Note: the PDK is modified. The flow below ran on ASAP7 with modified .lib files, in which the cells' delays, pin capacitances and power were randomly rescaled. The results are therefore not those of the original ASAP7. The other PDK files (.lef, .gds, wire RC) are unchanged.

## src/rtl/i2s_tx_serializer.sv

```systemverilog
// ============================================================================
//  Module   : i2s_tx_serializer
//  Purpose  : I2S master transmitter with a small sample FIFO, pclk-derived SCK.
//             Optional mono replay is built when I2S_TX_MONO_EN is defined.
//  Revision : 1.0  initial release
// ============================================================================
`default_nettype none

module i2s_tx_serializer #(
    parameter int FIFO_DEPTH = 4,
    parameter int SLOT_W     = 32
) (
    input  logic                          pclk,
    input  logic                          preset,
    input  logic [31:0]                   controls,
    input  logic [31:0]                   Tx_data,
    input  logic                          tx_push,
    output logic                          reg_wen,
    output logic                          sck,
    output logic                          ws,
    output logic                          sd,
    output logic                          tx_underrun,
    output logic [$clog2(FIFO_DEPTH):0]   fifo_level
);

    localparam int c_AW = $clog2(FIFO_DEPTH);
    localparam int c_BW = $clog2(2 * SLOT_W);
    localparam logic [c_BW-1:0] c_LAST = c_BW'(2 * SLOT_W - 1);
    localparam logic [c_BW-1:0] c_SLOT = c_BW'(SLOT_W);

    logic [31:0]     r_mem [FIFO_DEPTH];
    logic [c_AW-1:0] r_wr_ptr;
    logic [c_AW-1:0] r_rd_ptr;
    logic [c_AW:0]   r_level;

    logic [7:0]      r_div_cnt;
    logic [7:0]      r_div_n;
    logic            r_sck;
    logic            r_ws;
    logic            r_sd;
    logic            r_underrun;
    logic [c_BW-1:0] r_bit_cnt;
    logic [31:0]     r_shift;
    logic [5:0]      r_wlen;

    logic            w_en;
    logic            w_full;
    logic            w_empty;
    logic            w_push;
    logic            w_pop;
    logic            w_wrap;
    logic            w_fall;
    logic [c_BW-1:0] w_b;
    logic [c_BW-1:0] w_b_next;
    logic            w_slot;
    logic [c_BW-1:0] w_pos;
    logic            w_start;
    logic [5:0]      w_wl_new;
    logic [5:0]      w_wl;
    logic [31:0]     w_load;
    logic [31:0]     w_src;
    logic            w_active;
    logic            w_replay;
    logic            w_set_underrun;
    logic            w_unused;

`ifdef I2S_TX_MONO_EN
    logic [31:0]     r_replay;

    // Right slot of a mono frame re-sends the word captured at the left slot start.
    assign w_replay = controls[3] & w_slot;
    assign w_unused = &{1'b0, controls[31:16], controls[7:4]};
`else
    assign w_replay = 1'b0;
    assign w_unused = &{1'b0, controls[31:16], controls[7:3]};
`endif

    assign w_en     = controls[0];
    assign w_full   = (r_level == (c_AW + 1)'(FIFO_DEPTH));
    assign w_empty  = (r_level == '0);
    assign w_push   = tx_push & ~w_full;

    assign w_wrap   = w_en & (r_div_cnt >= r_div_n);
    assign w_fall   = w_wrap & r_sck;
    assign w_b      = (r_bit_cnt == c_LAST) ? '0 : r_bit_cnt + c_BW'(1);
    assign w_b_next = (w_b == c_LAST) ? '0 : w_b + c_BW'(1);
    assign w_slot   = (w_b >= c_SLOT);
    assign w_pos    = w_slot ? (w_b - c_SLOT) : w_b;
    assign w_start  = w_fall & (w_pos == '0);

    always_comb begin
        w_wl_new = 6'd32;
        case (controls[2:1])
            2'b00:   w_wl_new = 6'd16;
            2'b01:   w_wl_new = 6'd24;
            default: w_wl_new = 6'd32;
        endcase
    end

    // Right-aligned sample is left-justified so bit 31 is always the next bit out.
    assign w_load         = w_empty ? 32'd0 : (r_mem[r_rd_ptr] << (6'd32 - w_wl_new));
    assign w_pop          = w_start & ~w_empty & ~w_replay;
    assign w_set_underrun = w_start & w_empty & ~w_replay;
    assign w_wl           = w_start ? w_wl_new : r_wlen;
    assign w_active       = (32'(w_pos) < 32'(w_wl));

    always_comb begin
        w_src = r_shift;
        if (w_start) begin
`ifdef I2S_TX_MONO_EN
            w_src = w_replay ? r_replay : w_load;
`else
            w_src = w_load;
`endif
        end
    end

    always_ff @(posedge pclk) begin
        if (w_push) begin
            r_mem[r_wr_ptr] <= Tx_data;
        end
    end

    // Fullness is judged on the registered level, so a push while full is lost
    // even when a pop frees an entry in the same cycle.
    always_ff @(posedge pclk) begin
        if (preset) begin
            r_wr_ptr <= '0;
            r_rd_ptr <= '0;
            r_level  <= '0;
        end else begin
            if (w_push) begin
                r_wr_ptr <= r_wr_ptr + c_AW'(1);
            end
            if (w_pop) begin
                r_rd_ptr <= r_rd_ptr + c_AW'(1);
            end
            r_level <= r_level + (c_AW + 1)'(w_push) - (c_AW + 1)'(w_pop);
        end
    end

    always_ff @(posedge pclk) begin
        if (preset) begin
            r_div_cnt  <= '0;
            r_div_n    <= '0;
            r_sck      <= 1'b0;
            r_ws       <= 1'b0;
            r_sd       <= 1'b0;
            r_underrun <= 1'b0;
            r_bit_cnt  <= c_LAST;
            r_shift    <= '0;
            r_wlen     <= 6'd32;
        end else if (!w_en) begin
            r_div_cnt  <= '0;
            r_div_n    <= controls[15:8];
            r_sck      <= 1'b0;
            r_ws       <= 1'b0;
            r_sd       <= 1'b0;
            r_underrun <= 1'b0;
            r_bit_cnt  <= c_LAST;
        end else begin
            if (w_wrap) begin
                r_sck     <= ~r_sck;
                r_div_cnt <= '0;
                r_div_n   <= controls[15:8];
            end else begin
                r_div_cnt <= r_div_cnt + 8'd1;
            end
            if (w_fall) begin
                r_bit_cnt <= w_b;
                r_ws      <= (w_b_next >= c_SLOT);
                r_sd      <= w_active & w_src[31];
                r_shift   <= w_active ? (w_src << 1) : w_src;
                r_wlen    <= w_wl;
            end
            if (w_set_underrun) begin
                r_underrun <= 1'b1;
            end
        end
    end

`ifdef I2S_TX_MONO_EN
    always_ff @(posedge pclk) begin
        if (preset) begin
            r_replay <= '0;
        end else if (w_start && !w_slot) begin
            r_replay <= w_load;
        end
    end
`endif

    assign reg_wen     = ~w_full;
    assign fifo_level  = r_level;
    assign sck         = r_sck;
    assign ws          = r_ws;
    assign sd          = r_sd;
    assign tx_underrun = r_underrun;

endmodule

`default_nettype wire

```

## config.mk

```make
export PLATFORM = asap7
export DESIGN_NAME = i2s_tx_serializer
export DESIGN_NICKNAME = d
export VERILOG_FILES = /design/src/rtl/i2s_tx_serializer.sv
export SDC_FILE = /design/constraint.sdc
export NUM_CORES = 1
export LEC_CHECK = 0
export ABC_CLOCK_PERIOD_IN_PS = 1770
export BUFFER_PORTS_ARGS = -buffer_cell BUFx3_ASAP7_75t_R
export CAP_MARGIN = 20
export CELL_PAD_IN_SITES_DETAIL_PLACEMENT = 0
export CELL_PAD_IN_SITES_GLOBAL_PLACEMENT = 1
export CORE_MARGIN = 1.5
export CORE_UTILIZATION = 35
export CORNER = WC
export CTS_CLUSTER_SIZE = 16
export DETAILED_ROUTE_END_ITERATION = 8
export PLACE_DENSITY_LB_ADDON = 0.1
export SLEW_MARGIN = 30
export SYNTH_ARGS = -nofsm -noshare
export SYNTH_HDL_FRONTEND = slang
export SYNTH_SLANG_ARGS = --single-unit
export WC_NLDM_LIB_FILES = /design/modified/asap7sc7p5t_AO_RVT_SS_nldm_211120.lib /design/modified/asap7sc7p5t_INVBUF_RVT_SS_nldm_220122.lib /design/modified/asap7sc7p5t_OA_RVT_SS_nldm_211120.lib /design/modified/asap7sc7p5t_SIMPLE_RVT_SS_nldm_211120.lib /design/modified/asap7sc7p5t_SEQ_RVT_SS_nldm_220123.lib
```

## constraint.sdc

```tcl
# times in ps, capacitances in fF
create_clock -name pclk -period 1770 [get_ports pclk]
set_input_delay 88.5 -clock pclk [delete_from_list [all_inputs] [get_ports pclk]]
set_output_delay 88.5 -clock pclk [all_outputs]
set_load 1 [all_outputs]
```

## asap7_excerpts/config.mk

```make
# From asap7/config.mk (excerpt)
# The design's config.mk overrides what is set with ?=.
export DONT_USE_CELLS          = *x1p*_ASAP7* *xp*_ASAP7*
export DONT_USE_CELLS          += SDF* ICG*
export IO_PLACER_H             ?= M4
export IO_PLACER_V             ?= M5
export MIN_ROUTING_LAYER       ?= M2
export MIN_CLK_ROUTING_LAYER   ?= M4
export MAX_ROUTING_LAYER       ?= M7
```

## asap7_excerpts/tech.lef

```lef
# From asap7/lef/asap7_tech_1x_201209.lef (excerpt)
LAYER M1
  TYPE ROUTING ;
  DIRECTION VERTICAL ;
  PITCH 0.036 ;
  WIDTH 0.018 ;
END M1
LAYER M2
  TYPE ROUTING ;
  DIRECTION HORIZONTAL ;
  WIDTH 0.018 ;
  PITCH 0.045 0.036 ;
END M2
LAYER M3
  TYPE ROUTING ;
  DIRECTION VERTICAL ;
  PITCH 0.036 ;
  WIDTH 0.018 ;
END M3
LAYER M4
  TYPE ROUTING ;
  DIRECTION HORIZONTAL ;
  PITCH 0.048 ;
  WIDTH 0.024 ;
END M4
LAYER M5
  TYPE ROUTING ;
  DIRECTION VERTICAL ;
  PITCH 0.048 ;
  WIDTH 0.024 ;
END M5
LAYER M6
  TYPE ROUTING ;
  DIRECTION HORIZONTAL ;
  PITCH 0.064 ;
  WIDTH 0.032 ;
END M6
LAYER M7
  TYPE ROUTING ;
  DIRECTION VERTICAL ;
  PITCH 0.064 ;
  WIDTH 0.032 ;
  TYPE ROUTING ;
  DIRECTION VERTICAL ;
END M7
# From asap7/lef/asap7sc7p5t_28_R_1x_220121a.lef (excerpt)
SITE asap7sc7p5t
  CLASS CORE ;
  SIZE 0.054 BY 0.270 ;
END asap7sc7p5t
```

## asap7_excerpts/setRC.tcl

```tcl
# From asap7/setRC.tcl (excerpt)
# Resistance in kohm and capacitance in fF, per um of wire. Final timing uses extracted values instead.
set_layer_rc -layer M2 -resistance 4.62311E-02 -capacitance 1.84542E-01
set_layer_rc -layer M3 -resistance 3.63251E-02 -capacitance 1.53955E-01
set_layer_rc -layer M4 -resistance 2.03083E-02 -capacitance 1.89434E-01
set_layer_rc -layer M5 -resistance 1.93005E-02 -capacitance 1.71593E-01
set_layer_rc -layer M6 -resistance 1.18619E-02 -capacitance 1.76146E-01
set_layer_rc -layer M7 -resistance 1.25311E-02 -capacitance 1.47030E-01
set_wire_rc -signal -resistance 3.23151E-02 -capacitance 1.73323E-01
set_wire_rc -clock -resistance 5.13971E-02 -capacitance 1.44549E-01
```

## asap7_excerpts/modified/cells.lib

```liberty
/* modified .lib: these are not the original PDK's values */
/* Excerpt of the modified library that the flow read. Cells: for some kinds of gate, the type with
   the most total area after synthesis. Some cells of the worst setup path after layout are
   included. Delay tables are given for some arcs of that path, cut to the rows and columns near its
   slews and loads. Where several tables fit an arc's edges, the slowest sets its delay; tables that
   set no delay on this path are left out. The other tables are samples, cut to their first index
   points. Units and nominal conditions, the same in each file, are given once. Everything else is
   left out. */
/* /design/modified/asap7sc7p5t_AO_RVT_SS_nldm_211120.lib (modified) */
library (asap7sc7p5t_AO_RVT_SS_nldm_211120) {
  delay_model : table_lookup;
  capacitive_load_unit (1,ff);
  leakage_power_unit : "1pW";
  time_unit : "1ps";
  voltage_unit : "1V";
  nom_voltage : 0.63;
  lu_table_template (delay_template_7x7_x1) {
    variable_1 : input_net_transition;
    variable_2 : total_output_net_capacitance;
  }
  power_lut_template (power_template_7x7_x1) {
    variable_1 : input_transition_time;
    variable_2 : total_output_net_capacitance;
  }
  cell (AO21x1_ASAP7_75t_R) {
    area : 0.08748;
    leakage_power () {
      value : 1260.5;
    }
    pin (Y) {
      direction : output;
      function : "(A1 * A2) + (B)";
      timing () {
        related_pin : "A1";
        timing_sense : positive_unate;
        timing_type : combinational;
        cell_rise (delay_template_7x7_x1) {
          index_1 ("5, 10, 20");
          index_2 ("0.72, 1.44, 2.88");
          values ( \
            "32.3801, 39.2704, 51.965", \
            "34.0371, 40.9315, 53.6242", \
            "37.242, 44.0913, 56.7882" \
          );
        }
      }
      internal_power () {
        related_pin : "B";
        when : "(!A1 * !A2)";
        rise_power (power_template_7x7_x1) {
          index_1 ("5, 10, 20");
          index_2 ("0.72, 1.44");
          values ( \
            "0.111466, 0.115123", \
            "0.108237, 0.112035", \
            "0.102301, 0.105661" \
          );
        }
      }
    }
    pin (A1) {
      direction : input;
      capacitance : 0.488781;
    }
    pin (A2) {
      direction : input;
      capacitance : 0.501839;
    }
    pin (B) {
      direction : input;
      capacitance : 0.502684;
    }
  }
}
/* /design/modified/asap7sc7p5t_INVBUF_RVT_SS_nldm_220122.lib (modified) */
library (asap7sc7p5t_INVBUF_RVT_SS_nldm_211120) {
  lu_table_template (delay_template_7x7_x1) {
    variable_1 : input_net_transition;
    variable_2 : total_output_net_capacitance;
  }
  cell (BUFx2_ASAP7_75t_R) {
    area : 0.0729;
    leakage_power () {
      value : 2244.22;
    }
    pin (Y) {
      direction : output;
      function : "A";
      timing () {
        related_pin : "A";
        timing_sense : positive_unate;
        timing_type : combinational;
        cell_rise (delay_template_7x7_x1) {
          index_1 ("5, 10, 20");
          index_2 ("1.44, 2.88");
          values ( \
            "25.8715, 31.4871", \
            "27.8825, 33.5231", \
            "31.6908, 37.2806" \
          );
        }
      }
    }
    pin (A) {
      direction : input;
      capacitance : 0.4052;
    }
  }
  cell (INVx1_ASAP7_75t_R) {
    area : 0.04374;
    leakage_power () {
      value : 671.8;
    }
    pin (Y) {
      direction : output;
      function : "!A";
      timing () {
        related_pin : "A";
        timing_sense : negative_unate;
        timing_type : combinational;
        cell_rise (delay_template_7x7_x1) {
          index_1 ("5, 10");
          index_2 ("0.72, 1.44, 2.88");
          values ( \
            "9.04179, 13.3072, 21.7296", \
            "10.652, 14.9468, 23.3789" \
          );
        }
      }
    }
    pin (A) {
      direction : input;
      capacitance : 0.515102;
    }
  }
}
/* /design/modified/asap7sc7p5t_OA_RVT_SS_nldm_211120.lib (modified) */
library (asap7sc7p5t_OA_RVT_SS_nldm_211120) {
  lu_table_template (delay_template_7x7_x1) {
    variable_1 : input_net_transition;
    variable_2 : total_output_net_capacitance;
  }
  cell (OA211x2_ASAP7_75t_R) {
    area : 0.11664;
    leakage_power () {
      value : 2850.79;
    }
    pin (Y) {
      direction : output;
      function : "(A1 * B * C) + (A2 * B * C)";
      timing () {
        related_pin : "A1";
        timing_sense : positive_unate;
        timing_type : combinational;
        cell_rise (delay_template_7x7_x1) {
          index_1 ("5, 10, 20");
          index_2 ("1.44, 2.88");
          values ( \
            "41.239, 48.3507", \
            "42.7513, 49.8456", \
            "45.9791, 53.0941" \
          );
        }
      }
    }
    pin (A1) {
      direction : input;
      capacitance : 0.316763;
    }
    pin (A2) {
      direction : input;
      capacitance : 0.336982;
    }
    pin (B) {
      direction : input;
      capacitance : 0.255459;
    }
    pin (C) {
      direction : input;
      capacitance : 0.262609;
    }
  }
}
/* /design/modified/asap7sc7p5t_SIMPLE_RVT_SS_nldm_211120.lib (modified) */
library (asap7sc7p5t_SIMPLE_RVT_SS_nldm_211120) {
  lu_table_template (delay_template_7x7_x1) {
    variable_1 : input_net_transition;
    variable_2 : total_output_net_capacitance;
  }
  power_lut_template (power_template_7x7_x1) {
    variable_1 : input_transition_time;
    variable_2 : total_output_net_capacitance;
  }
  cell (AND2x2_ASAP7_75t_R) {
    area : 0.08748;
    leakage_power () {
      value : 2732.74;
    }
    pin (Y) {
      direction : output;
      function : "(A * B)";
      timing () {
        related_pin : "B";
        timing_sense : positive_unate;
        timing_type : combinational;
        cell_rise (delay_template_7x7_x1) {
          index_1 ("10, 20");
          index_2 ("1.44, 2.88");
          values ( \
            "27.2708, 32.4984", \
            "30.2334, 35.4466" \
          );
        }
      }
    }
    pin (A) {
      direction : input;
      capacitance : 0.389322;
    }
    pin (B) {
      direction : input;
      capacitance : 0.426638;
    }
  }
  cell (FAx1_ASAP7_75t_R) {
    area : 0.20412;
    pin (CON) {
      direction : output;
      function : "(!A * !B) + (!A * !CI) + (!B * !CI)";
      timing () {
        related_pin : "B";
        timing_sense : negative_unate;
        timing_type : combinational;
        when : "(!A * CI)";
        cell_rise (delay_template_7x7_x1) {
          index_1 ("20, 40");
          index_2 ("0.72, 1.44, 2.88");
          values ( \
            "51.1429, 65.0216, 92.4846", \
            "59.8398, 73.7102, 100.789" \
          );
        }
      }
    }
    pin (SN) {
      direction : output;
      function : "(A * B * !CI) + (A * !B * CI) + (!A * B * CI) + (!A * !B * !CI)";
    }
    pin (A) {
      direction : input;
      capacitance : 1.24425;
    }
    pin (B) {
      direction : input;
      capacitance : 1.36143;
    }
    pin (CI) {
      direction : input;
      capacitance : 1.03311;
    }
  }
  cell (MAJx2_ASAP7_75t_R) {
    area : 0.13122;
    leakage_power () {
      value : 2448.49;
    }
    pin (Y) {
      direction : output;
      function : "(A * B) + (A * C) + (B * C)";
    }
    pin (A) {
      direction : input;
      capacitance : 0.411351;
    }
    pin (B) {
      direction : input;
      capacitance : 0.77421;
    }
    pin (C) {
      direction : input;
      capacitance : 0.65314;
    }
  }
  cell (NAND2x1_ASAP7_75t_R) {
    area : 0.08748;
    leakage_power () {
      value : 938.308;
    }
    pin (Y) {
      direction : output;
      function : "(!A) + (!B)";
      timing () {
        related_pin : "A";
        timing_sense : negative_unate;
        timing_type : combinational;
        cell_rise (delay_template_7x7_x1) {
          index_1 ("5, 10");
          index_2 ("0.72, 1.44, 2.88");
          values ( \
            "22.7953, 30.0233, 44.1749", \
            "25.2991, 32.5893, 46.7996" \
          );
        }
      }
    }
    pin (A) {
      direction : input;
      capacitance : 0.860156;
    }
    pin (B) {
      direction : input;
      capacitance : 0.859733;
    }
  }
  cell (NOR2x1_ASAP7_75t_R) {
    area : 0.08748;
    leakage_power () {
      value : 2015.27;
    }
    pin (Y) {
      direction : output;
      function : "(!A * !B)";
      timing () {
        related_pin : "A";
        timing_sense : negative_unate;
        timing_type : combinational;
        cell_rise (delay_template_7x7_x1) {
          index_1 ("5, 10");
          index_2 ("0.72, 1.44, 2.88");
          values ( \
            "14.5025, 19.3386, 28.9052", \
            "16.1999, 21.0719, 30.6778" \
          );
        }
      }
      internal_power () {
        related_pin : "B";
        rise_power (power_template_7x7_x1) {
          index_1 ("5, 10");
          index_2 ("0.72, 1.44, 2.88");
          values ( \
            "0.17011, 0.172586, 0.173945", \
            "0.165549, 0.168519, 0.171003" \
          );
        }
      }
    }
    pin (A) {
      direction : input;
      capacitance : 0.676948;
    }
    pin (B) {
      direction : input;
      capacitance : 0.688071;
    }
  }
  cell (OR2x2_ASAP7_75t_R) {
    area : 0.08748;
    leakage_power () {
      value : 1443.64;
    }
    pin (Y) {
      direction : output;
      function : "(A) + (B)";
    }
    pin (A) {
      direction : input;
      capacitance : 0.345315;
    }
    pin (B) {
      direction : input;
      capacitance : 0.355379;
    }
  }
  cell (OR3x1_ASAP7_75t_R) {
    area : 0.08748;
    pin (Y) {
      direction : output;
      function : "(A) + (B) + (C)";
      timing () {
        related_pin : "B";
        timing_sense : positive_unate;
        timing_type : combinational;
        cell_fall (delay_template_7x7_x1) {
          index_1 ("20, 40, 80");
          index_2 ("2.88, 5.76");
          values ( \
            "94.4634, 118.811", \
            "101.259, 125.633", \
            "113.887, 138.461" \
          );
        }
      }
      timing () {
        related_pin : "C";
        timing_sense : positive_unate;
        timing_type : combinational;
        cell_fall (delay_template_7x7_x1) {
          index_1 ("40, 80");
          index_2 ("0.72, 1.44");
          values ( \
            "78.4396, 87.0972", \
            "87.7027, 96.699" \
          );
        }
      }
    }
    pin (A) {
      direction : input;
      capacitance : 0.400901;
    }
    pin (B) {
      direction : input;
      capacitance : 0.372959;
    }
    pin (C) {
      direction : input;
      capacitance : 0.37334;
    }
  }
  cell (OR4x1_ASAP7_75t_R) {
    area : 0.10206;
    pin (Y) {
      direction : output;
      function : "(A) + (B) + (C) + (D)";
      timing () {
        related_pin : "A";
        timing_sense : positive_unate;
        timing_type : combinational;
        cell_fall (delay_template_7x7_x1) {
          index_1 ("80, 160");
          index_2 ("1.44, 2.88");
          values ( \
            "115.727, 131.815", \
            "138.097, 154.699" \
          );
        }
      }
    }
    pin (A) {
      direction : input;
      capacitance : 0.404411;
    }
    pin (B) {
      direction : input;
      capacitance : 0.372212;
    }
    pin (C) {
      direction : input;
      capacitance : 0.369273;
    }
    pin (D) {
      direction : input;
      capacitance : 0.383211;
    }
  }
  cell (XNOR2x2_ASAP7_75t_R) {
    area : 0.16038;
    leakage_power () {
      value : 5346.33;
    }
    pin (Y) {
      direction : output;
      function : "(A * B) + (!A * !B)";
      timing () {
        related_pin : "B";
        timing_sense : negative_unate;
        timing_type : combinational;
        when : "!A";
        cell_rise (delay_template_7x7_x1) {
          index_1 ("20, 40");
          index_2 ("1.44, 2.88");
          values ( \
            "55.6693, 61.8923", \
            "62.3623, 68.5959" \
          );
        }
      }
    }
    pin (A) {
      direction : input;
      capacitance : 0.884147;
    }
    pin (B) {
      direction : input;
      capacitance : 0.841615;
    }
  }
}
/* /design/modified/asap7sc7p5t_SEQ_RVT_SS_nldm_220123.lib (modified) */
library (asap7sc7p5t_SEQ_RVT_SS_nldm_220123) {
  lu_table_template (delay_template_7x7) {
    variable_1 : input_net_transition;
    variable_2 : total_output_net_capacitance;
  }
  power_lut_template (passive_power_template_7x1) {
    variable_1 : input_transition_time;
  }
  cell (DFFHQNx1_ASAP7_75t_R) {
    area : 0.2916;
    leakage_power () {
      value : 2644.52;
    }
    pin (QN) {
      direction : output;
      function : "IQN";
      timing () {
        related_pin : "CLK";
        timing_sense : non_unate;
        timing_type : rising_edge;
        cell_fall (delay_template_7x7) {
          index_1 ("20, 40, 80");
          index_2 ("2.88, 5.76");
          values ( \
            "108.209, 129.739", \
            "115.928, 137.461", \
            "127.934, 149.465" \
          );
        }
      }
    }
    pin (CLK) {
      direction : input;
      capacitance : 0.299247;
      internal_power () {
        when : "(!D * !QN)";
        fall_power (passive_power_template_7x1) {
          index_1 ("5, 10");
          values ( \
            "0.442276, 0.440215" \
          );
        }
      }
    }
    pin (D) {
      direction : input;
      capacitance : 0.351566;
    }
    ff (IQN,IQNN) {
      clocked_on : "CLK";
      next_state : "!D";
    }
  }
}
```

# results with the modified .lib
* Yosys cells after proc, flatten, opt, wreduce, memory -nomap -nowiden
Memories as Yosys holds them, arrays and structs flattened. A register that Yosys moved wholly into a read port is not among the register bits.
Index checks and enable logic that the tools add are counted.
** Word-level totals
- Register bits :: 71
- Memory bits (writable) :: 128
- Input port bits :: 67
- Output and inout bits :: 8
- Logic and storage cells :: 63
- Memories :: 1
** Cells by class
- Add/subtract/negate cells :: 9
- Magnitude comparators :: 4
- Equal/unequal tests :: 5
- Shift-type cells :: 1
- Muxes and demuxes :: 14
- Bitwise gates (word level) :: 11
- Reductions and logical operators :: 6
** Memory list
- r_mem :: words 4, bits a word 32, rd ports 1, clocked after Yosys merged registers in 1, wr ports 1, line 31 : logic [31:0] r_mem [FIFO_DEPTH];
** Operators with widths (number)
- $mux 32 :: 3
- $shl 32x6->32 :: 1
- $mux 6 :: 4
- $mux 8 :: 2
- $add 6x1->6 const B :: 2
- $eq 6x6->1 const B :: 2
- $ge 6x6->1 const B :: 2
- $pmux 6 s2 :: 1
- $add 8x1->8 const B :: 1
- $ge 8x8->1 :: 1
- $and 1x1->1 :: 7
- $logic_not 6->1 :: 1
- $lt 6x6->1 :: 1
- $sub 6x6->6 const A :: 1
- $sub 6x6->6 const B :: 1
- $add 2x1->2 const B :: 2
- $mux 2 :: 2
- $not 1->1 :: 4
- $add 3x1->3 :: 1
- $eq 3x3->1 const B :: 1
- $logic_not 3->1 :: 1
- $reduce_or 3->1 :: 1
- $sub 3x1->3 :: 1
- $eq 2x1->1 const B :: 1
- other kinds (5) :: 6

* Depth between registers and ports, before layout
- Word-level depth :: 9
- Gate-level depth with buffers :: 14
- Mapped depth without buffers :: 12

* Worst setup path after synthesis
No wires, ideal clock.
- Path kind :: reg-to-reg
- Start :: register r_div_cnt[0]
- End :: register r_level[2] (netlist: fifo_level[2])
- Library setup time :: 31.1 ps
- Data arrival time :: 779.1 ps
- Required time :: 1738.9 ps
- Path slack :: 959.8 ps
- Cell stages (with the launch flop) :: 13
- Buffers on the path :: 2
- Period minus slack after synthesis :: 810.2 ps
- Cells stage by stage :: DFFHQNx1 -> OA211x2 -> OA22x2 -> MAJx2 -> OA21x2 -> BUFx2 -> OR3x1 -> OR2x2 -> BUFx2 -> FAx1 -> XNOR2x2 -> XNOR2x2 -> AND2x2
** On the way
- Cells in the longest elaborated chain, start to end :: 6
** Ends and longest elaborated chain
- start, declared :: line 36 : logic [7:0] r_div_cnt;
- start signal, assigned :: line 167 : r_div_cnt <= r_div_cnt + 8'd1;
- $ge 8x8->1 :: line 83 : assign w_wrap = w_en & (r_div_cnt >= r_div_n);
- $and 1x1->1 :: line 83
- $and 1x1->1 :: line 84 : assign w_fall = w_wrap & r_sck;
- $and 1x1->1 :: line 89 : assign w_start = w_fall & (w_pos == '0);
- $and 1x1->1 :: line 102 : assign w_pop = w_start & ~w_empty & ~w_replay;
- $sub 3x1->3 :: line 138 : r_level <= r_level + (c_AW + 1)'(w_push) - (c_AW + 1)'(w_pop);
- end signal, assigned :: line 138
- end, declared :: line 34 : logic [c_AW:0] r_level;
Every way passes these cells.
A chain may end at the register's enable or synchronous reset.

* Worst setup path after layout
- Start :: register r_bit_cnt[1]
- End :: register r_level[2] (netlist: fifo_level[2])
** On the way
- Cells in the longest elaborated chain, start to end :: 8
- Elaborated cells between the ends (all ways) :: 10
- Classes of those cells :: add/sub (3); order compare (1); eq/ne (1); mux (2); bitwise (2); reduce/logical (1)
** Ends and longest elaborated chain
- start, declared :: line 42 : logic [c_BW-1:0] r_bit_cnt;
- start signal, assigned :: line 150 : r_bit_cnt <= c_LAST;
- start signal, assigned :: line 160 : r_bit_cnt <= c_LAST;
- start signal, assigned :: line 170 : r_bit_cnt <= w_b;
- $add 6x1->6 or $eq 6x6->1 (tied branches) :: line 85 : assign w_b = (r_bit_cnt == c_LAST) ? '0 : r_bit_cnt + c_BW'(1);
- $mux 6 * :: line 85
- $sub 6x6->6 or $ge 6x6->1 (tied branches) :: line 88, 87
- $mux 6 * :: line 88 : assign w_pos = w_slot ? (w_b - c_SLOT) : w_b;
- $logic_not 6->1 * :: line 89
- $and 1x1->1 * :: line 89
- $and 1x1->1 * :: line 102
- $sub 3x1->3 * :: line 138
Mark *: on every way between the ends. The rest lies on a longest branch, timed or not.

* Use of the excerpt's cells after synthesis
** Cells by type
- DFFHQNx1 :: number 201, area 58.612 um^2
- AO21x1 :: number 173, area 15.134 um^2
- NOR2x1 :: number 159, area 13.909 um^2
- OA211x2 :: number 61, area 7.115 um^2
- BUFx2 :: number 97, area 7.071 um^2
- NAND2x1 :: number 68, area 5.949 um^2
- INVx1 :: number 97, area 4.243 um^2
- OR2x2 :: number 40, area 3.499 um^2
- AND2x2 :: number 37, area 3.237 um^2
- OR3x1 :: number 33, area 2.887 um^2
- XNOR2x2 :: number 11, area 1.764 um^2
- OR4x1 :: number 4, area 0.408 um^2
- MAJx2 :: number 3, area 0.394 um^2
- FAx1 :: number 1, area 0.204 um^2
- types not in the excerpt (22) :: number 176, area 22.832 um^2
- total :: number 1161, area 147.258 um^2

* Worst setup path after layout, arc by arc
With extracted wires. A load is pins plus wire; the timer also models wire resistance, so a delay can differ from the table's value at that load.
** Launch
- Path kind :: reg-to-reg
- Launch clock arrival :: 148.5 ps
** Arcs
- DFFHQNx1 :: pins CLK -> QN, edges rise -> fall, input wire delay 0.0 ps, input slew 20.9 ps, fanout 7, load capacitance 4.91 fF, cell delay 123.5 ps, arrival at the output 272.0 ps
- OR4x1 :: pins A -> Y, edges fall -> fall, input wire delay 0.4 ps, input slew 87.4 ps, fanout 2, load capacitance 1.66 fF, cell delay 120.2 ps, arrival at the output 392.6 ps
- OR3x1 :: pins C -> Y, edges fall -> fall, input wire delay 0.1 ps, input slew 53.1 ps, fanout 2, load capacitance 1.41 fF, cell delay 89.8 ps, arrival at the output 482.5 ps
- OR2x2 :: pins B -> Y, edges fall -> fall, input wire delay 0.1 ps, input slew 43.3 ps, fanout 4, load capacitance 2.89 fF, cell delay 80.0 ps, arrival at the output 562.7 ps
- OR3x1 :: pins B -> Y, edges fall -> fall, input wire delay 0.5 ps, input slew 40.3 ps, fanout 6, load capacitance 4.09 fF, cell delay 111.1 ps, arrival at the output 674.3 ps
- OR2x2 :: pins B -> Y, edges fall -> fall, input wire delay 1.0 ps, input slew 85.6 ps, fanout 1, load capacitance 1.40 fF, cell delay 87.4 ps, arrival at the output 762.8 ps
- FAx1 :: pins B -> CON, edges fall -> rise, input wire delay 0.1 ps, input slew 30.7 ps, fanout 1, load capacitance 0.90 fF, cell delay 59.2 ps, arrival at the output 822.0 ps
- XNOR2x2 :: pins B -> Y, edges rise -> fall, input wire delay 0.1 ps, input slew 99.2 ps, fanout 1, load capacitance 0.83 fF, cell delay 82.7 ps, arrival at the output 904.8 ps
- XNOR2x2 :: pins B -> Y, edges fall -> rise, input wire delay 0.1 ps, input slew 20.4 ps, fanout 1, load capacitance 0.47 fF, cell delay 51.6 ps, arrival at the output 956.5 ps
- AND2x2 :: pins B -> Y, edges rise -> rise, input wire delay 0.0 ps, input slew 16.8 ps, fanout 1, load capacitance 0.60 fF, cell delay 26.2 ps, arrival at the output 982.7 ps
** At the end point
- Data arrival time :: 982.8 ps
- Required time :: 1897.8 ps
- Path slack :: 915.0 ps

# results with the modified .lib
==> summary.txt <==
Die
  • Initial Util: 35.5%
  • Core Area: 414 um^2
  • Floorplan row count: 75
  • Die Width: 23.5 um
  • Die height: 23.5 um
  • Die footprint: 553 um^2
  • Num ports: 75

Power
  • Int Pwr: between 0.3 and 0.4 mW
  • Logic pwr share: 30.8%
  • Switching portion of total power: 23.7%
  • Max rail drop VDD: approximately 0.00062 V
  • Share of total power in the clock network: between 20 and 25%
  • Pwr dens: 2460 nW/um^2
  • Sequential share of power: around 47%
  • Total power: 0.404 mW
  • Switch Pwr: 0.0956 mW
  • Pleak: 2120 nW

STA
  • Max Slew Vio Count: 0
  • RSZ-0062 raised after global routing: no
  • Rel. slew slack: 31.5%
  • Least-Margin Pin Slew: roughly 220 ps
  • Setup violators final: 0
  • Fmax: 1170 MHz
  • Setup TNS: 0 ps
  • Slack of the critical path: 915 ps
  • Hold slack: 16.6 ps
  • Tmin final: 855 ps
  • Skew final: 11.2 ps
  • Final hold vios: 0
  • Final worst-path cycle share: 48.3%

CTS
  • Clk pin slew, worst setup/hold paths: 21 ps
  • H-tree Lvls: 1
  • Clk buf depth: 3
  • CTS tree: built
  • Clk sinks: 201
  • CTS buffer count: 28
  • # resized after CTS: 0
  • Root Driver: BUFx4
  • Skew-Pair Late Insertion Delay: 151 ps

Hold path
  • Hold endpoint: r_div_n[4]
  • Hold depth: 3
  • Type of the worst min-delay path: in2reg
  • HP Start: controls[12]

Critical path
  • Element type at the critical path end: flip-flop
  • Critical R2R Launch: r_bit_cnt[1]
  • Critical-path cell list: OR4x1 > OR3x1 > OR2x2 > OR3x1 > OR2x2 > FAx1 > XNOR2x2 > XNOR2x2 > AND2x2
  • CP max-delay cell: DFFHQNx1
  • Critical Path Start Type: flip-flop
  • CP required: approximately 1900 ps
  • Worst path max stage delay: 123 ps
  • Arrival time worst endpoint: 983 ps
  • Kind of critical path: reg2reg
  • Worst R2R End: fifo_level[2]
  • CP max FO: 7
  • Reg2Reg Depth: 9
  • Reg-to-reg setup timing slack: 915 ps

Route
  • Post-route ant nets: 0
  • Vias: 9,815
  • Final WL: 3.28 mm
  • DRT Pass-1 Iters: 4
  • Drt via density: between 7 and 8
  • Residual DRC count: 0
  • Drt first-iter violations: 247
  • Routed WL per cell: 2.34 um

Place
  • Place WS: 911 ps
  • Placer congestion estimate: 0.557
  • Placed instance area: 151 um^2
  • Post-DP HPWL: 2.11 mm
  • Dpl cells: 1,280
  • IO Port Bufs: 53

Cells and area
  • Finished Cell Area: 164 um^2
  • N_diodes: 0
  • Layout Cells excl Fill: 1,402
  • Fill cells: 2,135
  • Layout net count: 1,303
  • Ratio of cells with drive above 1 in the final layout: 32.9%
  • Area growth syn-to-layout: 11.4%
  • Most common cell after layout, fill and taps aside: DFFHQNx1
  • Commonest cells after routing, fill and taps aside: DFFHQNx1, AO21x1, NOR2x1
  • Final Core Density: 39.6%

Yosys
  • Cells after synthesis: 1,161
  • Synth Flop Type: DFFHQNx1
  • Syn nets: between 1,000 and 1,500
  • Syn Area/Cell: 0.127 um^2
  • Synthesized area: 147 um^2
  • Yosys reg bits: 201
  • Synth warnings: 1
  • Async SR Flop Fraction: 0%
  • Register area share after synthesis: 39.8%
  • Unique masters post-synth: 36

Status
  • Status: finished, final reports clean

Job
  • Max Cap Viol: 0

GRT
  • Largest net degree at the start of global routing: 66
  • Overall routing resource usage: 6.94%
  • Total grt overflow: 0
  • Vias in the first global route: 8,873
  • First-pass GRT wire length: 4.95 mm
worst max path at each step:
stage | from | to | slack, ps | cells after the start
after floorplan | r_div_cnt[0] | fifo_level[2] | 960 | 12
after global placement | r_bit_cnt[1] | fifo_level[2] | 911 | 9
final | r_bit_cnt[1] | fifo_level[2] | 915 | 9
after detailed placement | r_bit_cnt[1] | fifo_level[2] | 911 | 9
after global routing | r_div_cnt[0] | r_shift[18] | 885 | 9
after CTS | r_bit_cnt[1] | fifo_level[2] | 909 | 9
critical path: cells and delay by family (launching register included):
family / cells / cell delay [ps]
xor+xnor: 2 / 134
fa+ha+maj: 1 / 59
flops: 1 / 123
simple gates: 6 / 515
synth_stat cells (all sizes together) (9+ instances only):
cell type,n,area (um^2)
OAI21,23,2.68
DFFHQN,201,58.6
NAND2,68,5.95
AO222,11,1.92
OA31,9,1.97
AO21,173,15.1
OA21,20,2.04
OR2,40,3.50
NOR2,160,14.1
AND2,37,3.24
AND3,32,2.80
INV,97,4.24
XNOR2,11,1.76
BUF,102,7.63
OR3,33,2.89
AOI21,13,1.52
OA211,61,7.12
layout make-up:
cell class	instances	area, um^2	share of cell area [%]
Sequential cell	201	58.7	35.8
Timing Repair Buffer	146	12.4	7.57
Clock buffer	46	7.46	4.55
Tap cell	150	4.37	2.67
Multi-Input combinational cell	761	76.8	46.8
Clock inverter	1	0.0875	0.0533
Inverter	97	4.24	2.59
per-layer routing:
layer | up-vias | GRT usage [%] | wire [um]
M5 | 0 | 1.64 | 108
M3 | 262 | 13.5 | 1520
M4 | 89 | 1.37 | 143
M1 | 4064 | - | -
M2 | 5400 | 17.3 | 1500
M6 | 0 | 0 | 0
M7 | - | 0 | 0
flip-flops by register name (all words and copies together), names as in the netlist, 2 cells and up, named ones only:
name and flops:
r_wr_ptr 2, r_div_cnt 8, r_div_n 8, r_rd_ptr 2, r_mem 128, r_shift 32
r_bit_cnt 6, r_wlen 6, fifo_level 3
power groups by stage:
stage / Sequential, mW / Combinational [mW] / Clock [mW]
final: 0.189 / 0.124 / 0.0907
after global routing: 0.192 / 0.132 / 0.0970
after CTS: 0.189 / 0.124 / 0.0927
after detailed placement: 0.193 / 0.123 / 0
after global placement: 0.193 / 0.121 / 0
after floorplan: 0.191 / 0.108 / 0
cells by family (layout without fill, tap and decap cells):
kind of cell,Yosys count,count (layout),synth area share [%]
AOI/OAI and AO/OA,355,355,26.5
xor gates and xnor gates,19,19,2.07
adders and majority gates,4,4,0.406
buffers and inverters,199,290,8.06
DFF,201,201,39.8
and+or+nand+nor,383,383,23.1
repair_timing:
| item | CTS | global route |
|---|---|---|
| hold buffers | 44 | 31 |
| endpoints found under the hold margin | 136 | 121 |
| setup buffers | 0 | 0 |
No activity file was read; power rests on OpenSTA's default activity.
